--- src/rtl/piso_pkg.sv ---
// piso_pkg: shared state type for the parallel-in/serial-out converter
package piso_pkg;
  typedef enum logic {IDLE, SHIFT} state_t;
endpackage

--- src/rtl/piso.sv ---
// piso: loads a MAX_NUM-slice word on valid/ready and emits it slice 0 first, one WIDTH-bit beat per transfer
module piso
  import piso_pkg::*;
#(
  parameter int WIDTH   = 8,
  parameter int MAX_NUM = 2
) (
  input  logic                     clk,
  input  logic                     rst,
  input  logic [WIDTH*MAX_NUM-1:0] din_parallel,
  input  logic                     din_valid,
  output logic                     din_ready,
  output logic [WIDTH-1:0]         dout_serial,
  output logic                     dout_valid,
  input  logic                     dout_ready,
  output logic                     dout_last,
  output logic                     busy
);
  localparam int CW = $clog2(MAX_NUM) + 1;
  localparam int TW = WIDTH * MAX_NUM;
  state_t          state;
  logic [TW-1:0]   sr;
  logic [CW-1:0]   cnt;
  logic            in_xfer;
  logic            out_xfer;
  assign dout_valid  = state == SHIFT;
  assign busy        = state == SHIFT;
  assign dout_serial = sr[WIDTH-1:0];
  assign dout_last   = state == SHIFT && cnt == CW'(MAX_NUM - 1);
  // ready on the last beat lets the next word load with no bubble
  assign din_ready   = state == IDLE || (dout_last && dout_ready);
  assign in_xfer     = din_valid && din_ready;
  assign out_xfer    = dout_valid && dout_ready;
  always_ff @(posedge clk) begin
    if (rst) begin
      state <= IDLE;
      sr    <= '0;
      cnt   <= '0;
    end else if (in_xfer) begin
      state <= SHIFT;
      sr    <= din_parallel;
      cnt   <= '0;
    end else if (out_xfer) begin
      state <= dout_last ? IDLE : SHIFT;
      sr    <= sr >> WIDTH;
      cnt   <= dout_last ? '0 : cnt + 1'b1;
    end
  end
endmodule

--- config.mk ---
export PLATFORM = ihp-sg13g2
export DESIGN_NAME = piso
export DESIGN_NICKNAME = d
export VERILOG_FILES = /design/src/rtl/piso_pkg.sv /design/src/rtl/piso.sv
export SDC_FILE = /design/constraint.sdc
export NUM_CORES = 1
export LEC_CHECK = 0
export BUFFER_PORTS_ARGS = -buffer_cell sg13g2_buf_2
export CAP_MARGIN = 20
export CORE_UTILIZATION = 40
export CTS_CLUSTER_SIZE = 8
export DETAILED_ROUTE_END_ITERATION = 6
export PLACE_DENSITY_LB_ADDON = 0.05
export SETUP_SLACK_MARGIN = 0.1
export SYNTH_ARGS = -nofsm -noshare
export SYNTH_HDL_FRONTEND = slang
export SYNTH_SLANG_ARGS = --single-unit
--- constraint.sdc ---
create_clock -name clk -period 0.9 [get_ports clk]
set_input_delay 0 -clock clk [delete_from_list [all_inputs] [get_ports clk]]
set_output_delay 0 -clock clk [all_outputs]
set_load 0.005 [all_outputs]
==> results of run 1 <==
kinds of logic after synthesis:
| kind of cell | count (synthesis) |
|---|---|
| compound gates | 20 |
| other cells | 1 |
| simple gates | 59 |
| buf+inv | 28 |
| flops | 19 |
cells in the final DEF (no fill, tap or decap):
| cell | n |
|---|---|
| a21oi_1 | 2 |
| buf_8 | 3 |
| and2_2 | 1 |
| dfrbpq_1 | 16 |
| dlygate4sd3_1 | 9 |
| buf_1 | 15 |
| inv_1 | 11 |
| and2_1 | 10 |
| a21oi_2 | 1 |
| nand2b_1 | 2 |
| nor2b_2 | 1 |
| dfrbpq_2 | 3 |
| buf_2 | 35 |
| nor3_1 | 15 |
| a221oi_1 | 9 |
| nor2b_1 | 9 |
| a21o_1 | 8 |
| nor4_1 | 6 |
| nand2_1 | 2 |
| nor4_2 | 10 |
| buf_4 | 7 |
| nand3b_1 | 3 |
| tiehi | 19 |
power groups by stage:
stage          Clock (mW)  Combinational, mW  Sequential, mW
6_report            0.401              0.288            1.24
5_1_grt             0.462              0.320            1.24
4_1_cts             0.417              0.270            1.24
3_5_place_dp            0              0.234            1.25
3_3_place_gp            0              0.231            1.25
2_1_floorplan           0              0.158            1.24
layer usage:
metal,track usage [%],vias to the layer above
Metal1,-,584
Metal2,14.6,450
Metal3,9.30,20
Metal4,0,0
Metal5,0,-
worst max-delay path: stages (launching register included):
cell and delay [ns]:
dfrbpq_2 0.20, nand3b_1 0.12, buf_4 0.12, a221oi_1 0.18
nor4_2 0.08
state kept, by name, summed over array words and instances, names as in the netlist:
register,flops
busy,1
cnt,2
sr,16
path summary, 6_finish.rpt:
kind	from	endpoint	slack, ns	cells past startpoint
worst max-delay path	cnt[1]	sr[1]	0.09	4
worst min register to register	cnt[1]	cnt[1]	0.30	1
worst min-delay path	din_parallel[0]	sr[0]	0.04	3
worst max register to register	cnt[1]	sr[1]	0.09	4
layout make-up:
cell class	instances	area share (%)
inverter	10	1.92
clock inverter	1	0.192
tie	19	4.87
timing repair buffer	64	23.8
multi-input combinational	79	33.6
sequential	19	33.1
clock buffer	5	2.56
repair_timing:
item,4_1_cts,5_1_grt
endpoints found under the setup margin,17,19
pin swaps,4,9
resized for setup,7,14
hold endpoints to repair,11,0
setup buffers,3,3
hold buffers,9,0
==> results.py, run 1 <==
metrics = {
    "clocking": {
        "cts_tree": "built",
        "clock-sinks": 19,
        "clk_pin_slew_ns": 0.04,
        "clockBufferDepth": 2,
        "cts_buffers": 5,
        "insertion_delay_ns": 0.19,
        "clockRootBuffer": "buf_4",
        "ctsHtreeMaxLevel": 2,
    },
    "logic_synthesis": {
        "syn_area_per_cell_sq_um": 16.0,
        "ys_warn_count": 1,
        "synthFlopType": "dfrbpq_1",
        "synth_xor_xnor_area_share_pct": 0,
        "muxShareOfSynthArea_pct": 0,
        "yosysMostFrequentCell": "dfrbpq_1",
        "syn_inst": 127,
        "synth_area_leaders": "dfrbpq_1 46%, nor4_1 8.6%, nor3_1 6.7%",
        "yosysSeqAreaShare_pct": 45.9,
        "synth_compound_gate_area_share_pct": 13.1,
        "synth_comb_area_leader": "simple AND/OR/NAND/NOR gates",
        "synth_top_cell_area_share_pct": 45.9,
        "yosys.area_share.simple_pct": 28.4,
        "ys_ff_latch": 19,
        "ys_types": 19,
        "syn_area_sq_mm": 0.00203,
        "ys_top_cells_by_count": "19 x dfrbpq_1, 16 x nor4_1, 15 x nor3_1, 11 x and2_1",
        "synth_top_area_cell": "dfrbpq_1",
    },
    "place": {
        "hpwl_um": 3270,
        "placed_cell_area_sq_mm": 0.00241,
        "gp_congestion": 0.473,
        "portBuffers": 31,
        "pre_cts_slack_ns": 0.0406,
        "post-place-cells": 176,
    },
    "floorplanning": {
        "die_w_um": 106,
        "num_io_pins": 32,
        "die_y_um": 106,
        "core_area_sq_mm": 0.00480,
        "fp-row-count": 18,
        "tap-cell-count": 0,
        "dieArea_sq_mm": 0.0113,
        "start_util_pct": 42.2,
    },
    "drt": {
        "wl_per_cell_um": 21.9,
        "ant_nets": 0,
        "metal4WireLength_um": 92,
        "drt-pass1-iter-count": 4,
        "viasPerCell": 5.35,
        "wl_metal3_um": 1850,
        "dr.max_layer_used": "Metal4",
        "drt_iter0_drc": 83,
        "wirelength_um": 4310,
        "post-route-drc-count": 0,
        "num_vias": 1054,
        "wl_metal2_um": 2360,
    },
    "timing": {
        "fanout_violations": 0,
        "hold_slack_ns": 0.0394,
        "worstMarginPinSlew_ns": 0.233,
        "rsz0062_at_grt": "true",
        "finalSetupViolations": 0,
        "maxSlewHeadroom_pct": 90.7,
        "hold_violations": 0,
        "finalSetupTns_ns": 0,
        "clock_skew_ns": 0.00594,
        "fin_crit_ns": 0.812,
        "fin_ws_ns": 0.0882,
        "fmax_ghz": 1.23,
        "drv_slew": 0,
        "post-route-period-util_pct": 90.2,
    },
    "worst_setup_path": {
        "worstPathArrival_ns": 0.88,
        "cp_max_fo": 7,
        "worstPathRequired_ns": 0.97,
        "path_class": "reg2reg",
        "start_kind": "flop",
        "setup.worst_path.end_class": "flop",
    },
    "status": {
        "status": "finished clean",
    },
    "grt": {
        "antenna_found_initial": 0,
        "grt_usage_pct": 5.81,
        "grt_pass1_wl_um": 6920,
        "gr-total-overflow": 0,
        "grt_pass1_vias": 1115,
        "grt_max_degree": 9,
    },
    "hold_path": {
        "min_path_type": "in2reg",
    },
    "power": {
        "p_switching_mw": 0.348,
        "irDropWorstVdd_mv": 5.45,
        "combPwrFrac_pct": 15.0,
        "sequentialPowerShare_pct": 64.2,
        "clkPwrFrac_pct": 20.8,
        "p_leak_nw": 137,
        "switching_share_pct": 18.1,
        "p_int_mw": 1.58,
        "power_density_mw_per_mm2": 680,
        "total_power_mw": 1.92,
    },
    "layout": {
        "regArea_sq_um": 936,
        "stdcell_area_sq_mm": 0.00283,
        "area_growth_syn_to_layout_pct": 39.7,
        "fillCellCount": 270,
        "drive_gt1_share_pct": 31.0,
        "diodes": 0,
        "layout.cells.non_filler": 197,
        "utilization_pct": 59.0,
        "fin_nets": 218,
        "multi_input_area_sq_um": 951,
    },
    "run": {
        "cap_violations": 0,
    },
}
(Power assumes the default switching activity.)
==> inputs of run 2 (changes only) <==
--- a/config.mk
+++ b/config.mk
@@ -10,7 +10,7 @@
 export CORE_UTILIZATION = 40
 export CTS_CLUSTER_SIZE = 8
 export DETAILED_ROUTE_END_ITERATION = 6
-export PLACE_DENSITY_LB_ADDON = 0.05
+export PLACE_DENSITY = 0.65
 export SETUP_SLACK_MARGIN = 0.1
 export SYNTH_ARGS = -nofsm -noshare
 export SYNTH_HDL_FRONTEND = slang
==> results.py, run 2 (same netlist as run 1, synthesis figures left out) <==
metrics = {
    "status": {
        "status": "finished clean",
    },
    "drt": {
        "post-route-drc-count": 0,
        "drt-pass1-iter-count": 4,
        "drt_iter0_drc": 102,
        "viasPerCell": 5.45,
        "wirelength_um": 4230,
        "ant_nets": 0,
        "wl_per_cell_um": 21.3,
        "num_vias": 1085,
    },
    "timing": {
        "maxSlewHeadroom_pct": 92.6,
        "fanout_violations": 0,
        "finalSetupViolations": 0,
        "fmax_ghz": 1.20,
        "post-route-period-util_pct": 92.9,
        "clock_skew_ns": 0.00557,
        "rsz0062_at_grt": "true",
        "worstMarginPinSlew_ns": 0.187,
        "fin_ws_ns": 0.0635,
        "hold_violations": 0,
        "drv_slew": 0,
        "fin_crit_ns": 0.837,
    },
    "grt": {
        "grt_max_degree": 9,
        "grt_pass1_wl_um": 6570,
        "gr-total-overflow": 0,
        "grt_pass1_vias": 1118,
        "grt_usage_pct": 5.31,
        "antenna_found_initial": 0,
    },
    "worst_setup_path": {
        "cpPeakStageDelay_ns": 0.21,
        "worstPathRequired_ns": 0.97,
        "r2r_cells": 3,
        "r2r-start": "cnt[1]",
        "crit_path_start": "cnt[1]",
        "r2r_setup_slack_ns": 0.06,
        "path_class": "reg2reg",
        "slowest_stage": "a21oi_2",
        "r2r_end": "sr[15]",
        "path_cells": "nand3b_1 > a21oi_2 > a21o_1",
        "cp_max_fo": 8,
        "setup.worst_path.end_class": "flop",
        "start_kind": "flop",
        "worstPathArrival_ns": 0.91,
        "critPathCapture": "sr[15]",
    },
    "layout": {
        "diodes": 0,
        "largest_reg_flops": 16,
        "regArea_sq_um": 936,
        "drive_gt1_share_pct": 28.6,
        "area_growth_syn_to_layout_pct": 36.0,
        "fin_nets": 220,
        "regMostFlops": "sr",
        "stdcell_area_sq_mm": 0.00276,
        "fillCellCount": 304,
        "layout.cells.non_filler": 199,
        "layout_common_cells": "37 x buf_2, 21 x buf_1, 19 x tiehi, 16 x dfrbpq_1, 15 x nor3_1",
        "final_common_cell": "buf_2",
        "multi_input_area_sq_um": 918,
    },
    "place": {
        "placed_cell_area_sq_mm": 0.00239,
        "portBuffers": 31,
        "pre_cts_slack_ns": 0.0207,
        "hpwl_um": 3230,
        "gp_congestion": 0.474,
        "post-place-cells": 178,
    },
    "power": {
        "p_leak_nw": 134,
        "power_density_mw_per_mm2": 693,
        "irDropWorstVdd_mv": 4.04,
        "total_power_mw": 1.91,
    },
    "clocking": {
        "cts_tree": "built",
        "clock-sinks": 19,
        "insertion_delay_ns": 0.19,
        "clockRootBuffer": "buf_4",
        "clockBufferDepth": 2,
        "cts_buffers": 5,
        "clk_pin_slew_ns": 0.04,
        "ctsHtreeMaxLevel": 2,
    },
    "floorplanning": {
        "dieArea_sq_mm": 0.0113,
        "die_w_um": 106,
        "fp-row-count": 18,
        "start_util_pct": 42.2,
        "core_area_sq_mm": 0.00480,
        "die_y_um": 106,
        "num_io_pins": 32,
        "tap-cell-count": 0,
    },
    "hold_path": {
        "min_path_type": "in2reg",
        "whs_path_depth": 2,
        "worstHoldStart": "din_parallel[14]",
    },
    "run": {
        "cap_violations": 0,
    },
}
==> run 2: cell count changes in the layout (fill, tap and decap cells not counted), sizes merged <==
cell	before	now
dlygate4sd3	9	7
buf	60	64
==> run 2: report_power, final <==
group | internal [mW] | switching (mW)
combinational | 0.146 | 0.126
clock | 0.208 | 0.196
sequential | 1.21 | 0.0241
total | 1.56 | 0.347
==> run 2: how the worst min path moves through the flow <==
| stage | slack, ns | end |
|---|---|---|
| final | 0.008 | sr[14] |
| after global routing | 0.00002 | sr[10] |
| after CTS | 0.002 | sr[14] |
| after detailed placement | 0.19 | sr[10] |
| after global placement | 0.19 | sr[8] |
| after floorplan | 0.12 | sr[0] |
==> run 2: routing by layer <==
metal	track usage (%)	up-vias	routed length, um
Metal1	-	588	-
Metal2	13.2	469	2280
Metal3	8.57	22	1860
Metal4	0	6	79
Metal5	0	-	13
==> run 2: critical path, delay by kind of cell, from the launching register on <==
| family | cells | cell delay (ns) |
|---|---|---|
| flops | 1 | 0.20 |
| compound gates | 2 | 0.36 |
| simple gates | 1 | 0.16 |
==> run 2: final cells by class <==
class | instances | share of cell area, %
Clock buffer | 5 | 2.63
Clock inverter | 1 | 0.197
Inverter | 10 | 2.17
Multi-Input combinational cell | 79 | 33.3
Sequential cell | 19 | 34.0
Tie cell | 19 | 5.00
Timing Repair Buffer | 66 | 22.7
==> run 2: what timing repair did <==
item | 4_1_cts | 5_1_grt
endpoints found under the setup margin | 18 | 19
hold buffers | 6 | 1
hold endpoints to repair | 6 | 1
setup buffers | 5 | 3
gates resized for setup | 9 | 12
gates cloned | 0 | 0
pin swaps | 5 | 16
==> run 2: stage by stage <==
stage | hold WS (ns) | util, % | setup TNS [ns]
floorplan | 0.120 | - | 0
global placement | 0.188 | 49.8 | 0
detailed placement | 0.192 | 49.8 | 0
CTS | 0.00225 | 55.0 | 0
global route | 0.0000197 | 57.4 | -0.0579
finish | 0.00794 | 57.4 | 0
